[src/rtl/mem_port_arbiter_pkg.sv]
// Shared types for the memory-port arbiter: FSM encoding, owner enum, width defaults.
// Optional feature macro used by this slice: ARB_ROUND_ROBIN_EN.
package mem_port_arbiter_pkg;

  localparam int ADDR_W_DEF = 10;
  localparam int DATA_W_DEF = 32;

  typedef enum logic [1:0] {
    IDLE  = 2'd0,
    ISSUE = 2'd1,
    RESP  = 2'd2
  } state_e;

  typedef enum logic {
    OWN_I = 1'b0,
    OWN_D = 1'b1
  } owner_e;

endpackage

[src/rtl/mem_port_arbiter_arb_pick.sv]
// Combinational winner selection between fetch and data requesters.
// ARB_ROUND_ROBIN_EN defined: contention resolved by rr_next; otherwise data wins.
module arb_pick
  import mem_port_arbiter_pkg::*;
(
  input  logic i_req,
  input  logic d_req,
`ifdef ARB_ROUND_ROBIN_EN
  input  logic rr_next,
`endif
  output logic grant,
  output logic owner
);

  always_comb begin
    grant = i_req | d_req;
    owner = OWN_I;
    if (i_req && d_req) begin
`ifdef ARB_ROUND_ROBIN_EN
      owner = rr_next;
`else
      owner = OWN_D;
`endif
    end else if (d_req) begin
      owner = OWN_D;
    end
  end

endmodule

[src/rtl/mem_port_arbiter.sv]
// Shares one synchronous-read memory port between fetch and data requesters.
// ARB_ROUND_ROBIN_EN selects alternating grants under contention.
//
// state | meaning
// IDLE  | no transaction; pick a winner and latch mem_* when any req pending
// ISSUE | address/strobe presented; memory samples at the closing edge
// RESP  | mem_rdata valid; ack the owner, capture read data
module mem_port_arbiter
  import mem_port_arbiter_pkg::*;
#(
  parameter int ADDR_W = ADDR_W_DEF,
  parameter int DATA_W = DATA_W_DEF
) (
  input  logic              clk,
  input  logic              rst,
  input  logic              i_req,
  input  logic [ADDR_W-1:0] i_addr,
  output logic              i_ack,
  output logic [DATA_W-1:0] i_rdata,
  input  logic              d_req,
  input  logic              d_we,
  input  logic [ADDR_W-1:0] d_addr,
  input  logic [DATA_W-1:0] d_wdata,
  output logic              d_ack,
  output logic [DATA_W-1:0] d_rdata,
  output logic [ADDR_W-1:0] mem_addr,
  output logic              mem_we,
  output logic [DATA_W-1:0] mem_wdata,
  input  logic [DATA_W-1:0] mem_rdata,
  output logic              busy
);

  state_e              state, state_nxt;
  owner_e              owner;
  logic                txn_we;
  logic [DATA_W-1:0]   i_rdata_q, d_rdata_q;
  logic                pick_grant;
  logic                pick_owner;

`ifdef ARB_ROUND_ROBIN_EN
  logic rr_next;
`endif

  arb_pick u_arb_pick (
    .i_req   (i_req),
    .d_req   (d_req),
`ifdef ARB_ROUND_ROBIN_EN
    .rr_next (rr_next),
`endif
    .grant   (pick_grant),
    .owner   (pick_owner)
  );

  always_ff @(posedge clk) begin
    if (rst) state <= IDLE;
    else     state <= state_nxt;
  end

  always_comb begin
    state_nxt = state;
    case (state)
      IDLE:    if (pick_grant) state_nxt = ISSUE;
      ISSUE:   state_nxt = RESP;
      RESP:    state_nxt = IDLE;
      default: state_nxt = IDLE;
    endcase
  end

  always_ff @(posedge clk) begin
    if (rst) begin
      owner     <= OWN_I;
      txn_we    <= 1'b0;
      mem_addr  <= '0;
      mem_we    <= 1'b0;
      mem_wdata <= '0;
      i_rdata_q <= '0;
      d_rdata_q <= '0;
    end else begin
      case (state)
        IDLE: if (pick_grant) begin
          owner <= owner_e'(pick_owner);
          if (owner_e'(pick_owner) == OWN_D) begin
            mem_addr  <= d_addr;
            mem_we    <= d_we;
            mem_wdata <= d_wdata;
            txn_we    <= d_we;
          end else begin
            mem_addr <= i_addr;
            mem_we   <= 1'b0;
            txn_we   <= 1'b0;
          end
        end
        ISSUE: mem_we <= 1'b0;
        RESP: begin
          if (owner == OWN_I)  i_rdata_q <= mem_rdata;
          else if (!txn_we)    d_rdata_q <= mem_rdata;
        end
        default: ;
      endcase
    end
  end

`ifdef ARB_ROUND_ROBIN_EN
  // Pointer only moves on grants made while both ports were requesting.
  always_ff @(posedge clk) begin
    if (rst)
      rr_next <= OWN_I;
    else if (state == IDLE && i_req && d_req)
      rr_next <= ~pick_owner;
  end
`endif

  // Ack is suppressed while rst is high so a reset in RESP never acknowledges.
  assign i_ack   = (state == RESP) && (owner == OWN_I) && !rst;
  assign d_ack   = (state == RESP) && (owner == OWN_D) && !rst;
  assign i_rdata = i_ack ? mem_rdata : i_rdata_q;
  assign d_rdata = (d_ack && !txn_we) ? mem_rdata : d_rdata_q;
  assign busy    = (state != IDLE);

endmodule

[config.mk]
export PLATFORM = asap7
export DESIGN_NAME = mem_port_arbiter
export DESIGN_NICKNAME = d
export VERILOG_FILES = /design/src/rtl/mem_port_arbiter_pkg.sv /design/src/rtl/mem_port_arbiter_arb_pick.sv /design/src/rtl/mem_port_arbiter.sv
export SDC_FILE = /design/constraint.sdc
export NUM_CORES = 1
export LEC_CHECK = 0
export ABC_AREA = 0
export BUFFER_PORTS_ARGS = -buffer_cell BUFx2_ASAP7_75t_R
export CAP_MARGIN = 40
export CELL_PAD_IN_SITES_DETAIL_PLACEMENT = 0
export CELL_PAD_IN_SITES_GLOBAL_PLACEMENT = 2
export CORE_UTILIZATION = 34
export CORNER = TC
export CTS_CLUSTER_DIAMETER = 40
export DETAILED_ROUTE_END_ITERATION = 12
export PLACE_DENSITY_LB_ADDON = 0.12
export SLEW_MARGIN = 20
export SYNTH_ARGS = -nofsm -noshare
export SYNTH_HDL_FRONTEND = slang
export SYNTH_SLANG_ARGS = --single-unit
[constraint.sdc]
# times in ps, capacitances in fF
create_clock -name clk -period 710 [get_ports clk]
set_clock_uncertainty 15 [all_clocks]
set_input_delay 35.5 -clock clk [delete_from_list [all_inputs] [get_ports clk]]
set_output_delay 35.5 -clock clk [all_outputs]
set_load 1 [all_outputs]
==> results of run 1 <==
layout by cell type, fill, tap and decap left out, drive strengths merged:
master,Yosys,layout
AO21,1,1
DFFHQN,111,111
OR5,1,1
INV,126,129
OAI21,1,1
AOI211,10,10
AOI21,1,1
AND2,3,3
BUF,50,376
AND3,3,3
NAND2,43,43
AO32,64,64
OA211,42,42
OR4,2,2
OR3,2,2
OA21,67,67
NAND3,1,1
NOR2,2,2
OR2,65,65
worst paths after layout:
path | from | endpoint | slack [ps] | depth (start not counted)
worst max register to register | state[1] | d_rdata_q[18] | 354 | 5
worst min register to register | i_rdata_q[15] | i_rdata_q[15] | 48 | 2
worst max-delay path | state[0] | i_rdata[26] | 183 | 5
worst min-delay path | mem_rdata[1] | d_rdata_q[1] | 8 | 4
kinds of logic after synthesis:
family / Yosys count
compound gates: 186
buf+inv: 176
flops: 111
simple gates: 122
power breakdown:
part	leakage, nW	switching, W	internal [W]
clock	2.94	0.0000614	0.0000566
sequential	24.7	0.00000614	0.000198
combinational	74.2	0.0000379	0.0000486
total	102	0.000105	0.000303
layer usage:
| metal | GRT usage (%) | part of all wire, % |
|---|---|---|
| M2 | 17.7 | 39 |
| M3 | 16.7 | 47 |
| M4 | 3.78 | 9.9 |
| M5 | 2.34 | 4.3 |
| M6 | 0 | 0 |
| M7 | 0 | 0 |
repair_timing:
action / CTS / global route
setup endpoints to repair: 0 / 0
hold endpoints to repair: 109 / 0
hold buffers: 161 / 0
state kept, by name, summed over array words and instances (netlist names):
register	flops
state	2
mem_wdata	32
mem_we	1
d_rdata_q	32
owner	1
mem_addr	10
txn_we	1
i_rdata_q	32
per-stage QoR:
step	total power [W]	cell area (sq um)	std cells	util [%]	setup slack, ps
6_report	0.000408	103	1032	47.4	183
5_1_grt	0.000421	103	1032	47.4	154
3_3_place_gp	0.000281	88.4	854	40.8	249
3_5_place_dp	0.000281	88.4	854	40.8	247
2_1_floorplan	0.000256	75.3	595	-	442
4_1_cts	0.000411	102	1031	47.3	175
worst max-delay path: cells and delay by family, from the launching register on:
family                 cells  cell delay, ps
buffers and inverters      3             151
and+or+nand+nor            1             119
DFF                        1              73
AOI/OAI and AO/OA          1              45
layout make-up:
type                       count  area [sq um]  area share (%)
tap                          108          3.15            3.07
clock inverter                 3         0.219           0.213
timing repair buffer         363          26.8            26.1
clock buffer                  13          1.98            1.93
sequential                   111          32.4            31.5
multi-input combinational    308          32.6            31.8
inverter                     126          5.60            5.45
==> results by group, run 1 <==
Status
  • Outcome: completed

Worst setup path
  • CP dominant cell by count: INVx2
  • Worst path slowest cell: OR4x1
  • Worst Setup Path Type: flip-flop to output pin
  • Worst path required time: between 600 and 700 ps
  • Slowest stage delay, CP: 119 ps
  • Worst Setup End Kind: output pin
  • Worst path cell trace: INVx2, OR4x1, INVx2, OA21x2, BUFx2
  • Crit start category: flip-flop
  • Crit path DAT: around 480 ps
  • CP max FO: 33

Floorplanning
  • CORE AREA: 217 sq um
  • Die height: 16.9 microns
  • Initial Utilization: 34.8%
  • Die footprint: 285 sq um
  • Die width: 16.9 microns
  • Row Count: 54
  • Top Ports: 199

Yosys
  • Register area share after synthesis: roughly 43%
  • FF+latch count, synth: 111
  • Top-count cell post-synth: INVx1
  • Compound-Gate Fraction of Synth Area: 28.8%
  • Ys async rst share: 0%
  • Avg Inst Size Synth: 0.127 sq um
  • Cell count after synthesis: 595
  • Post-synthesis simple-gate area fraction: between 10 and 15%
  • Net Count, Synth: 684
  • Fraction of the mapped netlist area in adder cells: 0%
  • Most area-hungry cell type in the Yosys netlist: DFFHQNx1
  • XOR/XNOR share of the synthesized area: 0%
  • Top cell type's share of synthesized area: between 40% and 50%
  • Yosys cell types: 26
  • Ys Warns: 1
  • Post-Syn Area: 75.3 sq um
  • Top cells by count, synth: INVx1, DFFHQNx1, OA21x2
  • Largest family of logic cells by synthesized area: compound AO/OA/AOI/OAI gates
  • Area contributors post-synth: DFFHQNx1, OA21x2, OR2x2
  • Synth Flop Type: DFFHQNx1

Drt
  • Antenna-violating nets left: 0
  • DR pass1 iterations: 4
  • DR iter-0 viols: 129
  • Detail-routed via count per cell: between 6 and 7
  • M4 wire length: 195 microns
  • DRC: 0
  • DR WL M3: ~920 microns
  • WL/cell: between 1.5 and 2 microns
  • Routed wire length: 1.96 mm
  • M2 WL: roughly 760 microns
  • Vias: approximately 6.4k

Worst hold path
  • Worst hold path type: primary input to flip-flop

Timing
  • Hold slack final: 8.34 ps
  • Worst slew pin tran: 232 ps
  • Setup_tns: 0 ps
  • FMAX: around 1.9 GHz
  • Unrepaired setup endpoints after global routing: no
  • Slew Limit Fails: 0
  • Final setup vio count: 0
  • Fin. Hold Viols: 0
  • Rel. slew slack: 27.6%
  • Tmin final: approximately 530 ps
  • Final period util: 74.3%

Clock network
  • Clock tree buffer depth: 2
  • CTS Buf Count: 9
  • Clk slew on worst S/H paths: between 30 and 40 ps
  • Htree depth: 3
  • CTS tree: done
  • CTS Sinks: 111
  • Post-CTS setup repair buffer count: 0
  • Root Buffer: BUFx4
  • PostCTS Resize Cnt: 0
  • Worst-Skew Late Latency: roughly 67 ps

Global routing
  • Vias in the first global route: 6,377
  • First-pass GRT wire length: 3.06 mm
  • Pin count of the biggest net entering global routing: about 70
  • GRT Residual Overflow: 0
  • Gr usage total: 8.30%

Layout
  • Nets: between 1k and 1.5k
  • Diodes inserted: 0
  • Layout cell share with drive strength beyond 1: 63.7%
  • Filler Cell Count: 1,150
  • Area Growth Syn to Fin: 36.3%

Pwr
  • Pwr dens: 3980 mW/mm^2
  • Max IR drop VDD: 1.15 mV
  • Pleak: 102 nW

Placement
  • IO buf count: between 150 and 200
  • Post-DP HPWL: 1.31 mm
  • GPL Wtd Cong: between 0.5 and 0.6

Job
  • Max cap viols: 0
Power figures use the tool's default switching activity.
==> run 2: changes to the inputs <==
CORE_UTILIZATION = 28   (was 34)
clock period = 470 ps   (was 710 ps; I/O delays follow)
==> results by group, run 2 (same netlist as run 1, synthesis figures left out) <==
Status
  • Outcome: completed

Layout
  • Diodes inserted: 0
  • Nets: 1,113
  • Largest regs: d_rdata_q x32, i_rdata_q x32, mem_wdata x32
  • Layout cell share with drive strength beyond 1: roughly 67%
  • Commonest cells after routing, fill and taps aside: BUFx2, INVx1, DFFHQNx1, OA21x2, OR2x2
  • Area Growth Syn to Fin: 46.8%
  • Commonest non-fill, non-tap cell in the layout: BUFx2
  • Final non-filler cell total: 1,149

Pwr
  • Max IR drop VDD: roughly 1.9 mV
  • Final Total Pwr: 0.000633 W
  • Pwr dens: 5720 mW/mm^2
  • Pleak: 112 nW

Worst setup path
  • Crit start category: flip-flop
  • Worst path cell trace: INVx2, OR4x1, BUFx3, OR2x2, OA21x2, BUFx2
  • CP max FO: 32
  • Slowest stage delay, CP: between 100 and 150 ps
  • Crit. Startpoint: owner
  • CP Depth: 6
  • Worst path required time: 432 ps
  • Worst path slowest cell: DFFHQNx1
  • Crit path DAT: 386 ps
  • Worst-case reg-to-reg path depth: 6
  • FF-to-FF End: d_rdata_q[24]
  • Worst Setup Path Type: flip-flop to output pin
  • CP top delay family: flip-flops
  • FF-to-FF Start: state[1]
  • Worst Setup End Kind: output pin
  • CP endpoint: i_rdata[29]
  • CP Buf/Inv Count: 3
  • Reg-to-reg slack, setup: 120 ps

Drt
  • WL/cell: 1.83 microns
  • Antenna-violating nets left: 0
  • DRC: 0
  • Detail-routed via count per cell: around 6.1
  • Routed wire length: 2.11 mm
  • Vias: 6,974
  • DR iter-0 viols: 118
  • DR pass1 iterations: 4

Timing
  • FMAX: 2.35 GHz
  • Worst slew pin tran: 219 ps
  • Unrepaired setup endpoints after global routing: no
  • Slew Limit Fails: 0
  • Final setup vio count: 0
  • Hold slack final: 1.14 ps
  • Tmin final: 425 ps
  • Final period util: 90.4%
  • Rel. slew slack: 31.6%
  • Setup_tns: 0 ps
  • Fin. Hold Viols: 0

Clock network
  • Worst-Skew Late Latency: 68 ps
  • CTS Buf Count: 9
  • CTS tree: done
  • Htree depth: 3
  • Clock tree buffer depth: 2
  • Clk slew on worst S/H paths: 33 ps
  • CTS Sinks: roughly 110
  • Root Buffer: BUFx4
  • Post-CTS setup repair buffer count: 0

Worst hold path
  • Worst hold path type: primary input to flip-flop

Floorplanning
  • Initial Utilization: 28.4%
  • Top Ports: 199
  • Row Count: 60
  • Die footprint: 339 sq um
  • CORE AREA: 265 sq um
  • Die width: 18.4 microns
  • Die height: 18.4 microns

Global routing
  • Vias in the first global route: about 6.4k
  • GRT Residual Overflow: 0
  • Pin count of the biggest net entering global routing: between 60 and 70
  • Gr usage total: 7.28%
  • First-pass GRT wire length: 3.21 mm

Placement
  • Post-DP HPWL: 1.37 mm
  • GPL Wtd Cong: ~0.53
  • IO buf count: 198
  • Placed cells: between 800 and 900

Job
  • Max cap viols: 0
[run 2: metal layers]
| layer | up-vias | wire length, microns | global-route usage [%] |
|---|---|---|---|
| M3 | 375 | 946 | 13.4 |
| M1 | 2849 | - | - |
| M7 | - | 0 | 0 |
| M4 | 113 | 184 | 3.24 |
| M2 | 3637 | 875 | 16.6 |
| M5 | 0 | 100 | 2.73 |
| M6 | 0 | 0 | 0 |
[run 2: worst min path at each step]
stage / from / end / slack (ps) / cells after the start
floorplan: mem_rdata[0] / d_rdata_q[0] / 15 / 1
global placement: mem_rdata[2] / d_rdata_q[2] / 38 / 2
detailed placement: mem_rdata[2] / d_rdata_q[2] / 38 / 2
CTS: d_wdata[1] / mem_wdata[1] / -35 / 2
global route: d_wdata[2] / mem_wdata[2] / 0.7 / 4
finish: rst / owner / 1 / 3
[run 2: final cells by class]
| cell class | instances | area, sq um |
|---|---|---|
| fill | 1467 | 154 |
| timing repair buffer | 468 | 34.3 |
| multi-input combinational | 308 | 32.6 |
| sequential | 111 | 32.4 |
| inverter | 126 | 5.60 |
| tap | 120 | 3.50 |
| clock buffer | 13 | 1.88 |
| clock inverter | 3 | 0.335 |
[run 2: where the power goes]
group,switching (W),internal [W],leakage [nW]
registers,0.0000102,0.000298,24.7
clock network,0.0000987,0.0000820,2.98
logic,0.0000600,0.0000835,84.1
[run 2: stage by stage]
step                setup WS (ps)  util (%)  area (sq um)
global placement              128      33.7          89.3
floorplan                     214         -          75.3
global route                 30.8      41.7           111
detailed placement            127      33.7          89.3
CTS                          46.9      39.4           104
finish                       45.2      41.7           111
[run 2: worst reg2reg max path: stages, from the launching register on]
cell      delay (ps)
DFFHQNx1          83
INVx1             21
AND3x4            48
AND3x1            39
BUFx3             52
AO32x2            62
BUFx2             19
[run 2: repair_timing]
| action | 4_1_cts | 5_1_grt |
|---|---|---|
| hold buffers | 178 | 84 |
| gates resized for setup | 0 | 0 |
| endpoints found under the hold margin | 110 | 34 |
==> run 3: changes to the inputs <==
CORE_UTILIZATION = 32   (was 28)
clock period = 425 ps   (was 470 ps; I/O delays follow)
==> results by group, run 3 (same netlist as run 1, synthesis figures left out) <==
Status
  • Outcome: completed

Worst hold path
  • Worst hold path type: primary input to flip-flop
  • Min-delay src: mem_rdata[10]
  • Hold Crit Depth: 4
  • Hold endpoint: d_rdata_q[10]

Worst setup path
  • Worst Setup End Kind: output pin
  • Worst-case reg-to-reg path depth: 4
  • FF-to-FF End: d_rdata_q[17]
  • Reg-to-reg slack, setup: 78 ps
  • Crit start category: flip-flop
  • CP max FO: 35
  • Worst path required time: around 390 ps
  • FF-to-FF Start: owner
  • Crit path DAT: approximately 360 ps
  • Worst Setup Path Type: flip-flop to output pin

Placement
  • Post-DP HPWL: 1.34 mm
  • GPL Wtd Cong: 0.546
  • IO buf count: 198
  • Post-place setup slack: 72.0 ps
  • Post-DP Area: a little under 90 sq um

Layout
  • Nets: 1,120
  • Commonest non-fill, non-tap cell in the layout: BUFx2
  • Commonest cells after routing, fill and taps aside: BUFx2, INVx1, DFFHQNx1, OA21x2, OR2x2
  • Diodes inserted: 0
  • Layout cell share with drive strength beyond 1: 67.9%
  • Filler Cell Count: 1,362
  • Area Growth Syn to Fin: 47.4%
  • Final Cell Area: 111 sq um
  • Largest regs: d_rdata_q x32, i_rdata_q x32, mem_wdata x32

Timing
  • FMAX: 2.54 GHz
  • Final period util: between 90% and 100%
  • Rel. slew slack: 32.0%
  • Tmin final: roughly 390 ps
  • Unrepaired setup endpoints after global routing: no
  • Worst slew pin tran: 218 ps
  • Setup_tns: 0 ps
  • Fin. Hold Viols: 0
  • Final setup vio count: 0
  • Slew Limit Fails: 0
  • Final worst setup slack: approximately 31 ps

Drt
  • DRC: 0
  • Detail-routed via count per cell: 6.09
  • DR pass1 iterations: 4
  • DR iter-0 viols: 125
  • Routed wire length: 2.06 mm
  • Vias: 6,988
  • Antenna-violating nets left: 0
  • WL/cell: 1.79 microns

Pwr
  • Max IR drop VDD: 1.81 mV
  • Pleak: 113 nW
  • Pwr dens: 6230 mW/mm^2
  • Final Total Pwr: 0.000692 W

Floorplanning
  • Die height: 17.3 microns
  • Row Count: 56
  • CORE AREA: 231 sq um
  • Top Ports: 199
  • Initial Utilization: about a third
  • Die width: around 17 microns
  • Die footprint: 301 sq um

Clock network
  • CTS Buf Count: 9
  • Clock tree buffer depth: 2
  • CTS Sinks: around 110
  • CTS tree: done
  • Htree depth: 3
  • Worst-Skew Late Latency: 67 ps
  • Root Buffer: BUFx4
  • Clk slew on worst S/H paths: between 30 and 40 ps

Global routing
  • GRT Residual Overflow: 0
  • Gr usage total: 8.09%
  • Pin count of the biggest net entering global routing: 68
  • Vias in the first global route: 6,482
  • First-pass GRT wire length: 3.14 mm

Job
  • Max cap viols: 0
## run 3: timing repair
item | CTS | global route
endpoints found under the setup margin | 32 | 45
hold buffers | 178 | 91
endpoints found under the hold margin | 110 | 31
setup buffers | 0 | 0
pin swaps | 0 | 0
resized for setup | 1 | 3
## run 3: cell type report
cell class	count	area [sq um]	area share [%]
repair buffers	475	34.9	31.4
multi-input cells	308	32.6	29.4
flip-flops and latches	111	32.4	29.1
inverters	126	5.63	5.07
well taps	112	3.27	2.94
clock buffers	13	1.75	1.58
clock inverters	3	0.554	0.499
## run 3: worst max path at each step
stage	from	endpoint	slack [ps]	depth (start not counted)
CTS	state[1]	d_rdata[2]	10	6
finish	owner	d_rdata[29]	31	6
global placement	state[0]	i_rdata[26]	81	5
detailed placement	state[0]	i_rdata[25]	72	5
floorplan	state[0]	d_rdata[10]	171	5
global route	owner	d_rdata[11]	13	6
## run 3: worst max-delay path, stage by stage, from the launching register on
cell and delay, ps:
DFFHQNx1 62, BUFx3 49, OR5x1 53, BUFx3 44
OR2x2 37, OA21x2 18, BUFx2 20
## run 3: stage by stage
step | std cells | util [%] | hold WS (ps)
final | 1148 | 48.1 | 3.47
after global placement | 863 | 38.6 | 35.8
after CTS | 1057 | 45.2 | -37.1
after global routing | 1148 | 48.1 | -0.531
after floorplan | 595 | - | 13.2
after detailed placement | 863 | 38.6 | 36.6
## run 3: where the power goes
group / internal [W] / total [W] / switching [W] / leakage [nW]
registers: 0.000330 / 0.000340 / 0.0000103 / 24.7
logic: 0.0000932 / 0.000161 / 0.0000675 / 85.2
clock network: 0.0000834 / 0.000191 / 0.000108 / 2.75
## run 3: routing by layer
layer  wire [microns]  share of wire [%]  global-route usage (%)
M7                  0                  0                       0
M6                  0                  0                       0
M5                 91                4.4                    2.97
M4                194                9.4                    3.54
M3                974                 47                    15.8
M2                796                 39                    17.4
